$ cat config.mk
export PLATFORM = asap7
export DESIGN_NAME = mem_stage_flat
export DESIGN_NICKNAME = d
export VERILOG_FILES = /design/src/rtl/mem_stage_pkg.sv /design/src/rtl/mem_stage_if.sv /design/src/rtl/mem_stage.sv /design/src/flat_wrapper.sv
export SDC_FILE = /design/constraint.sdc
export NUM_CORES = 1
export LEC_CHECK = 0
export BUFFER_PORTS_ARGS = -buffer_cell BUFx2_ASAP7_75t_R
export CAP_MARGIN = 25
export CORE_MARGIN = 1
export CORE_UTILIZATION = 30
export CORNER = TC
export DETAILED_ROUTE_END_ITERATION = 10
export SYNTH_ARGS = -nofsm -noshare
export SYNTH_HDL_FRONTEND = slang
export SYNTH_SLANG_ARGS = --single-unit
$ cat constraint.sdc
# times in ps, capacitances in fF
create_clock -name clk -period 380 [get_ports clk]
set_clock_uncertainty 20 [all_clocks]
set_input_delay 76 -clock clk [delete_from_list [all_inputs] [get_ports clk]]
set_output_delay 76 -clock clk [all_outputs]
set_load 2 [all_outputs]
$ cat src/rtl/mem_stage_pkg.sv
// mem_stage_pkg
// Shared types for the MEM pipeline stage:
//   u32_t        - 32-bit data word
//   mem_op_t     - memory operation code carried by EX/MEM
//   mem_params_t - EX/MEM register contents consumed by mem_stage
//   wb_params_t  - MEM/WB bundle produced by mem_stage
//   mem_state_t  - mem_stage access state (idle / waiting on data memory)
package mem_stage_pkg;

    typedef logic [31:0] u32_t;

    typedef enum logic [1:0] {
        MEM_OP_NONE  = 2'd0,
        MEM_OP_LOAD  = 2'd1,
        MEM_OP_STORE = 2'd2
    } mem_op_t;

    typedef struct packed {
        logic [4:0] rd_addr;
        u32_t       rd_data;   // ALU result, or the address for memory ops
        mem_op_t    mem_op;
        u32_t       mem_data;  // store data (consumed by the dmem request upstream)
    } mem_params_t;

    typedef struct packed {
        logic [4:0] rd_addr;
        u32_t       rd_data;
        logic       wr_en;
    } wb_params_t;

    typedef enum logic {
        MEM_ST_IDLE,
        MEM_ST_WAIT
    } mem_state_t;

    localparam wb_params_t WB_BUBBLE = '0;

endpackage

$ cat src/rtl/mem_stage_if.sv
// mem_stage_if
// Bundles the MEM stage datapath/handshake signals.
//   mem_params_in - EX/MEM register contents
//   dmem_rddata   - data-memory read data (valid with dmem_ack)
//   dmem_ack      - data-memory completion for the presented request
//   stall         - hold request for IF..EX/MEM
//   wb_params_out - registered writeback bundle
//   fwd_addr/data - forwarding tap towards EX
//   bus_err       - one-cycle pulse on an aborted access
// Modports: slave = the MEM stage itself, master = its environment.
interface mem_stage_if;
    import mem_stage_pkg::*;

    mem_params_t mem_params_in;
    u32_t        dmem_rddata;
    logic        dmem_ack;
    logic        stall;
    wb_params_t  wb_params_out;
    logic [4:0]  fwd_addr;
    u32_t        fwd_data;
    logic        bus_err;

    modport slave (
        input  mem_params_in, dmem_rddata, dmem_ack,
        output stall, wb_params_out, fwd_addr, fwd_data, bus_err
    );

    modport master (
        output mem_params_in, dmem_rddata, dmem_ack,
        input  stall, wb_params_out, fwd_addr, fwd_data, bus_err
    );
endinterface

$ cat src/rtl/mem_stage.sv
// mem_stage
// MEM pipeline stage: completes loads/stores against the data memory,
// stalls upstream while an access is outstanding and produces the
// registered writeback bundle plus a combinational forwarding tap.
// Ports:
//   clk   - clock, all state on posedge
//   rst_n - asynchronous active-low reset
//   bus   - mem_stage_if.slave (see interface header for signal list)
// Optional feature: define MINA_MEM_TIMEOUT_EN to abort an access that has
// waited TIMEOUT_CYCLES cycles without dmem_ack (bus_err pulses for one
// cycle). Without it, a wait lasts until dmem_ack and bus_err is held 0.
module mem_stage
    import mem_stage_pkg::*;
#(
    parameter int TIMEOUT_CYCLES = 16,
    parameter int CNT_W          = $clog2(TIMEOUT_CYCLES + 1)
) (
    input  logic        clk,
    input  logic        rst_n,
    mem_stage_if.slave  bus
);

    mem_state_t state_reg;
    wb_params_t wb_reg;
    logic       bus_err_reg;

    wb_params_t wb_next;
    logic       is_mem_op;
    logic       timeout;
    logic       stall_int;

    // Next writeback value; anything that does not complete this cycle
    // (store, no ack, abort) becomes a bubble.
    always_comb begin
        wb_next   = WB_BUBBLE;
        is_mem_op = (bus.mem_params_in.mem_op != MEM_OP_NONE);
        if (!is_mem_op) begin
            wb_next.rd_addr = bus.mem_params_in.rd_addr;
            wb_next.rd_data = bus.mem_params_in.rd_data;
            wb_next.wr_en   = (bus.mem_params_in.rd_addr != 5'd0);
        end else if (bus.dmem_ack && bus.mem_params_in.mem_op == MEM_OP_LOAD) begin
            wb_next.rd_addr = bus.mem_params_in.rd_addr;
            wb_next.rd_data = bus.dmem_rddata;
            wb_next.wr_en   = (bus.mem_params_in.rd_addr != 5'd0);
        end
    end

`ifdef MINA_MEM_TIMEOUT_EN
    localparam logic [CNT_W-1:0] CNT_LIMIT = CNT_W'(TIMEOUT_CYCLES);
    localparam logic [CNT_W-1:0] CNT_MAX   = '1;

    logic [CNT_W-1:0] cnt_reg;

    assign timeout = (state_reg == MEM_ST_WAIT) && (cnt_reg >= CNT_LIMIT)
                     && is_mem_op && !bus.dmem_ack;

    // Counts stalled cycles of the current access; the IDLE->WAIT edge
    // already counts as one, so the abort lands on cycle TIMEOUT_CYCLES+1.
    always_ff @(posedge clk or negedge rst_n) begin
        if (!rst_n) begin
            cnt_reg <= '0;
        end else if (stall_int) begin
            if (cnt_reg != CNT_MAX) begin
                cnt_reg <= cnt_reg + 1'b1;
            end
        end else begin
            cnt_reg <= '0;
        end
    end
`else
    assign timeout = 1'b0;
`endif

    assign stall_int = is_mem_op && !bus.dmem_ack && !timeout;

    always_ff @(posedge clk or negedge rst_n) begin
        if (!rst_n) begin
            state_reg   <= MEM_ST_IDLE;
            wb_reg      <= WB_BUBBLE;
            bus_err_reg <= 1'b0;
        end else begin
            wb_reg      <= wb_next;
            bus_err_reg <= timeout;
            state_reg   <= stall_int ? MEM_ST_WAIT : MEM_ST_IDLE;
        end
    end

    assign bus.stall         = stall_int;
    assign bus.wb_params_out = wb_reg;
    assign bus.bus_err       = bus_err_reg;
    // wb_next already has wr_en=0 for non-writing cases; the tap must read 0 then.
    assign bus.fwd_addr      = wb_next.wr_en ? wb_next.rd_addr : 5'd0;
    assign bus.fwd_data      = wb_next.wr_en ? wb_next.rd_data : 32'd0;

endmodule

$ cat src/flat_wrapper.sv
// flat-port wrapper written by rule: the top's interface ports become plain ports
module mem_stage_flat import mem_stage_pkg::*;
#(
    parameter int TIMEOUT_CYCLES = 16,
    parameter int CNT_W          = $clog2(TIMEOUT_CYCLES + 1)
)
  (clk, rst_n, bus_mem_params_in, bus_dmem_rddata, bus_dmem_ack, bus_stall, bus_wb_params_out, bus_fwd_addr, bus_fwd_data, bus_bus_err);
  mem_stage_if bus_i ();
  input  logic clk;
  input  logic rst_n;
  input wire logic [$bits(bus_i.mem_params_in)-1:0] bus_mem_params_in;
  input wire logic [$bits(bus_i.dmem_rddata)-1:0] bus_dmem_rddata;
  input wire logic [$bits(bus_i.dmem_ack)-1:0] bus_dmem_ack;
  output wire logic [$bits(bus_i.stall)-1:0] bus_stall;
  output wire logic [$bits(bus_i.wb_params_out)-1:0] bus_wb_params_out;
  output wire logic [$bits(bus_i.fwd_addr)-1:0] bus_fwd_addr;
  output wire logic [$bits(bus_i.fwd_data)-1:0] bus_fwd_data;
  output wire logic [$bits(bus_i.bus_err)-1:0] bus_bus_err;
  assign bus_i.mem_params_in = bus_mem_params_in;
  assign bus_i.dmem_rddata = bus_dmem_rddata;
  assign bus_i.dmem_ack = bus_dmem_ack;
  assign bus_stall = bus_i.stall;
  assign bus_wb_params_out = bus_i.wb_params_out;
  assign bus_fwd_addr = bus_i.fwd_addr;
  assign bus_fwd_data = bus_i.fwd_data;
  assign bus_bus_err = bus_i.bus_err;
  mem_stage #(.TIMEOUT_CYCLES(TIMEOUT_CYCLES), .CNT_W(CNT_W)) u_core (.clk(clk), .rst_n(rst_n), .bus(bus_i));
endmodule
==> out/results.tsv, run 1 <==
stage	metric	value	unit
status	status	completed	
pwr	power_density	5480	mW/mm2
route	drt_iter0_drc	29	
global_routing	grt_pass1_wl	1300	um
cells_and_area	largest_reg_flops	38	
route	wire_per_inst	1.66	um
floorplanning	rows	39	
placed_design	place_ws	43.8	ps
timing	rsz0062_at_grt	false	
timing	tightest_slew	170	ps
pwr	cellLeakagePower	32.1	nW
route	wl_m3	388	um
floorplanning	fp.dieW	12.8	um
critical_path	crit_required	284	ps
critical_path	worst-path-buf-inv	3	
cells_and_area	num-nets-final	521	
route	wl	818	um
floorplanning	coreArea	113	um2
synth	synth_seq_cells	38	
hold_path	hold_class	primary input to register	
job	cap_violations	0	
critical_path	cpPeakStageDelay	32	ps
cells_and_area	final_area	48.4	um2
clocking	cts.hold.buffers_added	0	
route	top_layer	M5	
clocking	clk_path_buf_depth	2	
synth	yosys_warnings	1	
placed_design	place_area	47.4	um2
placed_design	io_buffers	149	
route	wl_m2	262	um
route	avgViaCountPerCell	5.29	
critical_path	cp-end-kind	output pin	
timing	tns	0	ps
floorplanning	start_util	0.308	
route	ant_nets	0	
timing	period_needed	342	ps
floorplanning	ios	183	
critical_path	crit_type	primary input to output pin	
critical_path	crit_chain	BUFx2, BUFx6f, NOR2x1, AOI211x1, AND2x4, BUFx2	
synth	synth_area_per_cell	0.145	um2
global_routing	grt_max_degree	39	
critical_path	path_delay_family	buffers and inverters	
clocking	cts_tree	done	
clocking	numCtsBuffers	5	
global_routing	grt_pass1_vias	2760	
route	via_count	2611	
pwr	total_power	265	uW
route	drtPass1Iterations	3	
global_routing	overflow	0	
synth	synth_top_area_frac	0.413	
clocking	cts_setup_buffers	0	
route	wl_m4	74	um
timing	final_max_slew_viol_count	0	
placed_design	globalplace.congestion	0.523	
synth	yosys-top-cells-area	DFFASRHQNx1, AOI211x1, NAND2x1	
placed_design	dpl.hpwl	662	um
timing	fmax	2.93	GHz
route	drcViolationCount	0	
clocking	cts_resized	0	
critical_path	startpoint_type	primary input	
pwr	ir_drop	1.96	mV
critical_path	cp_slowest_cell	BUFx6f	
synth	ys_types	17	
timing	setup_viol_count_final	0	
clocking	root_buffer	BUFx4	
floorplanning	die_h	12.8	um
synth	syn_inst	240	
critical_path	worstPathArrival	246	ps
clocking	cts.sinks	38	
clocking	htree_levels	2	
critical_path	cp_common_cell	BUFx2	
timing	hold_viol_final	0	
global_routing	grt_use_total	0.0617	
timing	fin_crit_sh	0.899	
floorplanning	die-area	163	um2
cells_and_area	num_antenna_cells	0	
timing	finalWorstSetupSlack	38.3	ps
synth	synth_seq_area_share	0.413	
critical_path	path_max_fanout	38	
synth	syn_area	34.9	um2
cells_and_area	drive_gt1_frac	0.486	
cells_and_area	post-route-util	0.428	
cells_and_area	area_delta_synth_final	38.6	%
synth	yosysTopAreaCell	DFFASRHQNx1	
timing	relSlewSlack	0.470	
clocking	path_clk_slew	24	ps
[through the flow]
step | cells | hold WS [ps]
floorplan | 277 | 34.8
global placement | 486 | 82.4
detailed placement | 486 | 82.6
CTS | 494 | 17.3
global route | 494 | 15.7
finish | 494 | 18.8
[worst paths after layout]
| check | depth (start not counted) | from | endpoint |
|---|---|---|---|
| min in group asynchronous | 1 | rst_n | u_core.bus.wb_params_out[18] |
| hold / removal | 2 | bus_mem_params_in[68] | u_core.bus.wb_params_out[35] |
| setup / recovery | 6 | bus_mem_params_in[32] | bus_fwd_data[1] |
| max in group asynchronous | 1 | rst_n | u_core.bus.wb_params_out[25] |
[logic make-up (layout without fill, tap and decap cells)]
group	Yosys count	after routing	synth area share
flops	38	38	0.413
simple gates	103	103	0.279
other cells	2	39	0.00251
buf+inv	63	202	0.139
compound gates	34	34	0.167
[synthesized netlist by cell type (all sizes together)]
cell type	n
AOI211	32
TIELO	1
OR5	1
NOR2	32
DFFASRHQN	38
TIEHI	1
AND2	38
AOI21	1
OA21	1
BUF	24
INV	39
NAND2	32
[cells in the final DEF, fill, tap and decap left out, types with 2 or more instances in the layout]
cell	netlist	final
INVx1	39	39
BUFx10	0	2
BUFx4	0	5
BUFx2	8	149
BUFx6f	6	6
NOR2x1	32	32
AND2x2	26	26
AOI211x1	32	32
NAND2x1	32	32
DFFASRHQNx1	38	38
TIEHIx1	1	38
AND2x4	12	12
[final cells by class]
type / count / area (um2)
timing repair buffer: 155 / 11.7
clock buffer: 7 / 0.919
tie: 39 / 1.71
inverter: 39 / 1.71
clock inverter: 1 / 0.0729
fill: 619 / 64.8
multi-input combinational: 137 / 15.6
sequential: 38 / 14.4
tap: 78 / 2.27
[per-layer routing]
layer | vias up | track usage
M1 | 1034 | -
M2 | 1302 | 0.111
M3 | 172 | 0.127
M4 | 103 | 0.0257
M5 | 0 | 0.0389
M6 | 0 | 0
M7 | - | 0
[power breakdown]
group / leakage (nW) / switching, mW / total (mW) / internal [mW]
sequential: 6.09 / 0.00208 / 0.0919 / 0.0899
combinational: 24.7 / 0.0465 / 0.0863 / 0.0398
clock: 1.29 / 0.0401 / 0.0869 / 0.0468
total: 32.1 / 0.0886 / 0.265 / 0.176
Note: power is estimated with default switching activity, not from simulation.
==> run 2: changes to the inputs <==
==> constraint.sdc (replaced) <==
# times in ps, capacitances in fF
create_clock -name clk -period 410 [get_ports clk]
set_clock_uncertainty 20 [all_clocks]
set_input_delay 82 -clock clk [delete_from_list [all_inputs] [get_ports clk]]
set_output_delay 82 -clock clk [all_outputs]
set_load 2 [all_outputs]
==> out/results.tsv, run 2 (same netlist as run 1, synthesis figures left out) <==
stage	metric	value	unit	change
critical_path	path_max_fanout	66		was 38
pwr	total_power	247	uW	was 265 uW
clocking	numCtsBuffers	5		unchanged
clocking	cts_tree	done		unchanged
pwr	p_sw_frac	0.327		was 0.334
pwr	p_int	166	uW	was 176 uW
cells_and_area	multi_input_area	15.6	um2	unchanged
route	wl_m3	407	um	was 388 um
cells_and_area	post-route-util	0.426		was 0.428
pwr	switchingPower	80.7	uW	was 88.6 uW
timing	fmax	2.70	GHz	
floorplanning	coreArea	113	um2	unchanged
route	via_count	2622		was 2611
route	drcViolationCount	0		unchanged
critical_path	crit_required	308	ps	was 284 ps
placed_design	dpl.hpwl	644	um	was 662 um
pwr	power_density	5120	mW/mm2	was 5480 mW/mm2
route	drt_iter0_drc	30		was 29
pwr	power_frac_comb	0.323		was 0.325
placed_design	place_area	47.2	um2	was 47.4 um2
timing	finalWorstSetupSlack	40.3	ps	was 38.3 ps
pwr	cellLeakagePower	31.9	nW	was 32.1 nW
placed_design	globalplace.congestion	0.526		was 0.523
route	wl_m4	81	um	was 74 um
cells_and_area	regArea	14.4	um2	unchanged
timing	hold_viol_final	0		unchanged
clocking	root_buffer	BUFx4		unchanged
timing	setup_viol_count_final	0		unchanged
cells_and_area	final_cells	492		was 494
floorplanning	rows	39		unchanged
route	avgViaCountPerCell	5.33		was 5.29
cells_and_area	largest_reg_flops	38		unchanged
cells_and_area	num_antenna_cells	0		unchanged
timing	final_max_slew_viol_count	0		unchanged
timing	period_needed	370	ps	
critical_path	startpoint_type	primary input		unchanged
timing	relSlewSlack	0.453		was 0.470
pwr	pwr-share-clk	0.332		was 0.328
global_routing	grt_use_total	0.0616		was 0.0617
global_routing	grt_pass1_vias	2677		was 2760
cells_and_area	nFillCells	639		was 619
route	wire_per_inst	1.68	um	was 1.66 um
clocking	cts_resized	0		unchanged
route	wl	828	um	was 818 um
pwr	ir_drop	2.00	mV	was 1.96 mV
critical_path	worstPathArrival	268	ps	was 246 ps
cells_and_area	final_common_cell	BUFx2		unchanged
floorplanning	die-area	163	um2	unchanged
critical_path	crit_type	primary input to output pin		unchanged
cells_and_area	area_delta_synth_final	38.2	%	was 38.6%
timing	holdWs	25.8	ps	was 18.8 ps
cells_and_area	num-nets-final	519		was 521
clocking	htree_levels	2		unchanged
clocking	cts_setup_buffers	0		unchanged
clocking	cts.hold.buffers_added	0		unchanged
global_routing	grt_max_degree	67		was 39
job	cap_violations	0		unchanged
timing	rsz0062_at_grt	false		unchanged
clocking	path_clk_slew	23	ps	was 24 ps
route	drtPass1Iterations	3		unchanged
global_routing	grt_pass1_wl	1290	um	was 1300 um
placed_design	place_ws	58.2	ps	was 43.8 ps
global_routing	overflow	0		unchanged
placed_design	dp.cells	484		was 486
floorplanning	start_util	0.308		unchanged
placed_design	io_buffers	149		unchanged
floorplanning	fp.dieW	12.8	um	unchanged
hold_path	hold_class	primary input to register		unchanged
pwr	seq_power_share	0.345		was 0.347
status	status	completed		unchanged
timing	tns	0	ps	unchanged
timing	tightest_slew	175	ps	was 170 ps
cells_and_area	final_area	48.2	um2	was 48.4 um2
cells_and_area	final_cell_mix	BUFx2, INVx1, DFFASRHQNx1, TIEHIx1		unchanged
clocking	cts.sinks	38		unchanged
critical_path	cp-end-kind	output pin		unchanged
hold_path	hold_depth	3		was 2
floorplanning	ios	183		unchanged
route	ant_nets	0		unchanged
cells_and_area	drive_gt1_frac	0.483		was 0.486
floorplanning	die_h	12.8	um	unchanged
timing	fin_crit_sh	0.902		
clocking	clk_path_buf_depth	2		unchanged
route	wl_m2	260	um	was 262 um
run 2: cell types whose count changed in the layout (fill, tap and decap cells not counted), sizes merged:
cell | previous run | this run
BUF | 162 | 161
INV | 40 | 39
run 2: routing by layer:
layer,part of all wire,global-route usage
M3,0.49,0.128
M7,0,0
M2,0.31,0.114
M6,0,0
M5,0.094,0.0324
M4,0.098,0.0287
run 2: final cells by class:
cell class | count | share of cell area
multi-input cells | 137 | 0.322
tie cells | 39 | 0.0354
repair buffers | 153 | 0.240
inverters | 39 | 0.0354
well taps | 78 | 0.0471
clock buffers | 8 | 0.0215
flip-flops and latches | 38 | 0.299
run 2: path summary, 6_finish.rpt:
path                                       start                            to
min                        bus_mem_params_in[64]  u_core.bus.wb_params_out[31]
min in group asynchronous                  rst_n  u_core.bus.wb_params_out[14]
max in group asynchronous                  rst_n  u_core.bus.wb_params_out[27]
max                        bus_mem_params_in[32]               bus_fwd_addr[1]
run 2: power groups by stage:
stage	Sequential [mW]	Clock, mW	Combinational, mW
3_5_place_dp	0.0875	0	0.0806
2_1_floorplan	0.0873	0	0.0513
4_1_cts	0.0853	0.0843	0.0808
5_1_grt	0.0855	0.0875	0.0844
3_3_place_gp	0.0875	0	0.0803
6_report	0.0852	0.0820	0.0798
run 2: worst max-delay path, stage by stage:
cell	delay [ps]
BUFx2	16
BUFx10	37
AOI21x1	45
AND2x2	32
BUFx2	22
==> run 3: changes to the inputs <==
==> constraint.sdc (replaced) <==
# times in ps, capacitances in fF
create_clock -name clk -period 348 [get_ports clk]
set_clock_uncertainty 20 [all_clocks]
set_input_delay 69.6 -clock clk [delete_from_list [all_inputs] [get_ports clk]]
set_output_delay 69.6 -clock clk [all_outputs]
set_load 2 [all_outputs]
==> out/results.tsv, run 3 (same netlist as run 1, synthesis figures left out) <==
stage	metric	value	unit	change
status	status	completed		unchanged
clocking	cts.hold.buffers_added	0		unchanged
cells_and_area	area_delta_synth_final	39.0	%	was 38.2%
cells_and_area	final_common_cell	BUFx2		unchanged
clocking	cts.sinks	38		unchanged
pwr	pwr-share-clk	0.331		was 0.332
clocking	cts_tree	done		unchanged
pwr	power_frac_comb	0.325		was 0.323
cells_and_area	nFillCells	626		was 639
pwr	switchingPower	98.5	uW	was 80.7 uW
timing	setup_viol_count_final	0		unchanged
pwr	power_density	6010	mW/mm2	was 5120 mW/mm2
critical_path	crit_type	primary input to output pin		unchanged
cells_and_area	num_antenna_cells	0		unchanged
route	wire_per_inst	1.67	um	was 1.68 um
timing	rsz0062_at_grt	false		unchanged
floorplanning	die_h	12.8	um	unchanged
pwr	total_power	291	uW	was 247 uW
floorplanning	rows	39		unchanged
timing	fmax	3.11	GHz	
cells_and_area	post-route-util	0.429		was 0.426
critical_path	path_delay_family	simple AND/OR/NAND/NOR gates		was buffers and inverters
hold_path	hold_class	primary input to register		unchanged
global_routing	grt_pass1_wl	1300	um	was 1290 um
pwr	cellLeakagePower	32.2	nW	was 31.9 nW
placed_design	io_buffers	149		unchanged
critical_path	cp_common_cell	BUFx2		unchanged
route	ant_nets	0		unchanged
job	cap_violations	0		unchanged
route	drt_iter0_drc	25		was 30
timing	period_needed	321	ps	
clocking	numCtsBuffers	5		unchanged
critical_path	cp_slowest_cell	OR5x1		was AOI21x1
timing	hold_viol_final	0		unchanged
timing	fin_crit_sh	0.923		
critical_path	path_max_fanout	33		was 66
global_routing	grt_use_total	0.0620		was 0.0616
timing	relSlewSlack	0.464		was 0.453
critical_path	cp-end-kind	output pin		unchanged
pwr	seq_power_share	0.344		was 0.345
cells_and_area	final_cell_mix	BUFx2, INVx1, DFFASRHQNx1, TIEHIx1		unchanged
clocking	htree_levels	2		unchanged
critical_path	crit_chain	BUFx2, OR5x1, BUFx6f, AND2x2, BUFx2		was BUFx2, BUFx10, AOI21x1, AND2x2, BUFx2
timing	final_max_slew_viol_count	0		unchanged
cells_and_area	drive_gt1_frac	0.489		was 0.483
clocking	clk_path_buf_depth	2		unchanged
route	via_count	2652		was 2622
clocking	root_buffer	BUFx4		unchanged
timing	tns	0	ps	unchanged
cells_and_area	final_area	48.5	um2	was 48.2 um2
placed_design	dpl.hpwl	671	um	was 644 um
floorplanning	die-area	163	um2	unchanged
floorplanning	fp.dieW	12.8	um	unchanged
global_routing	overflow	0		unchanged
floorplanning	start_util	0.308		unchanged
route	drtPass1Iterations	3		unchanged
critical_path	worst-path-buf-inv	3		unchanged
pwr	ir_drop	2.28	mV	was 2.00 mV
floorplanning	ios	183		unchanged
pwr	p_sw_frac	0.338		was 0.327
clocking	cts_setup_buffers	0		unchanged
timing	tightest_slew	172	ps	was 175 ps
critical_path	cpPeakStageDelay	50	ps	was 45 ps
cells_and_area	num-nets-final	524		was 519
pwr	p_int	193	uW	was 166 uW
cells_and_area	largest_reg_flops	38		unchanged
global_routing	grt_max_degree	39		was 67
route	drcViolationCount	0		unchanged
clocking	cts_resized	0		unchanged
route	wl	828	um	unchanged
placed_design	place_area	47.5	um2	was 47.2 um2
placed_design	globalplace.congestion	0.532		was 0.526
critical_path	worstPathArrival	232	ps	was 268 ps
route	avgViaCountPerCell	5.34		was 5.33
floorplanning	coreArea	113	um2	unchanged
critical_path	startpoint_type	primary input		unchanged
critical_path	crit_required	258	ps	was 308 ps
global_routing	grt_pass1_vias	2715		was 2677
clocking	path_clk_slew	24	ps	was 23 ps
run 3: cell count changes in the layout (fill, tap and decap cells not counted), sizes merged:
cell	previous run	this run
BUF	161	165
INV	39	40
run 3: stage by stage:
stage / setup slack, ps / cells / hold WS, ps
after floorplan: 62.6 / 277 / 28.4
after global placement: 27.4 / 489 / 76.0
after detailed placement: 27.5 / 489 / 75.9
after CTS: 27.3 / 497 / 10.8
after global routing: 16.8 / 497 / 9.14
final: 26.6 / 497 / 12.0
run 3: area by class of cell:
type / count / area, um2 / share of cell area
clock inverter: 1 / 0.0729 / 0.00150
timing repair buffer: 158 / 11.9 / 0.245
tap: 78 / 2.27 / 0.0469
inverter: 39 / 1.71 / 0.0352
sequential: 38 / 14.4 / 0.297
tie: 39 / 1.71 / 0.0352
clock buffer: 7 / 0.919 / 0.0189
multi-input combinational: 137 / 15.6 / 0.321
run 3: per-layer routing:
layer	share of wire	up-vias	wire, um	track usage
M1	-	1040	-	-
M2	0.32	1317	268	0.118
M3	0.48	187	395	0.126
M4	0.092	108	76	0.0255
M5	0.11	0	87	0.0359
M6	0	0	0	0
M7	0	-	0	0
run 3: power by group through the flow:
stage,Combinational [mW],Sequential (mW),Clock (mW)
finish,0.0946,0.100,0.0965
floorplan,0.0605,0.103,0
CTS,0.0960,0.100,0.0987
detailed placement,0.0958,0.103,0
global route,0.100,0.101,0.102
global placement,0.0956,0.103,0
run 3: final timing paths:
| kind | endpoint | cells after the start | slack, ps | start |
|---|---|---|---|---|
| setup / recovery | bus_fwd_data[9] | 5 | 27 | bus_mem_params_in[66] |
| hold / removal | u_core.bus.wb_params_out[35] | 2 | 12 | bus_mem_params_in[68] |
| max in group asynchronous | u_core.bus.wb_params_out[1] | 1 | 252 | rst_n |
| min in group asynchronous | u_core.bus.wb_params_out[18] | 1 | 22 | rst_n |
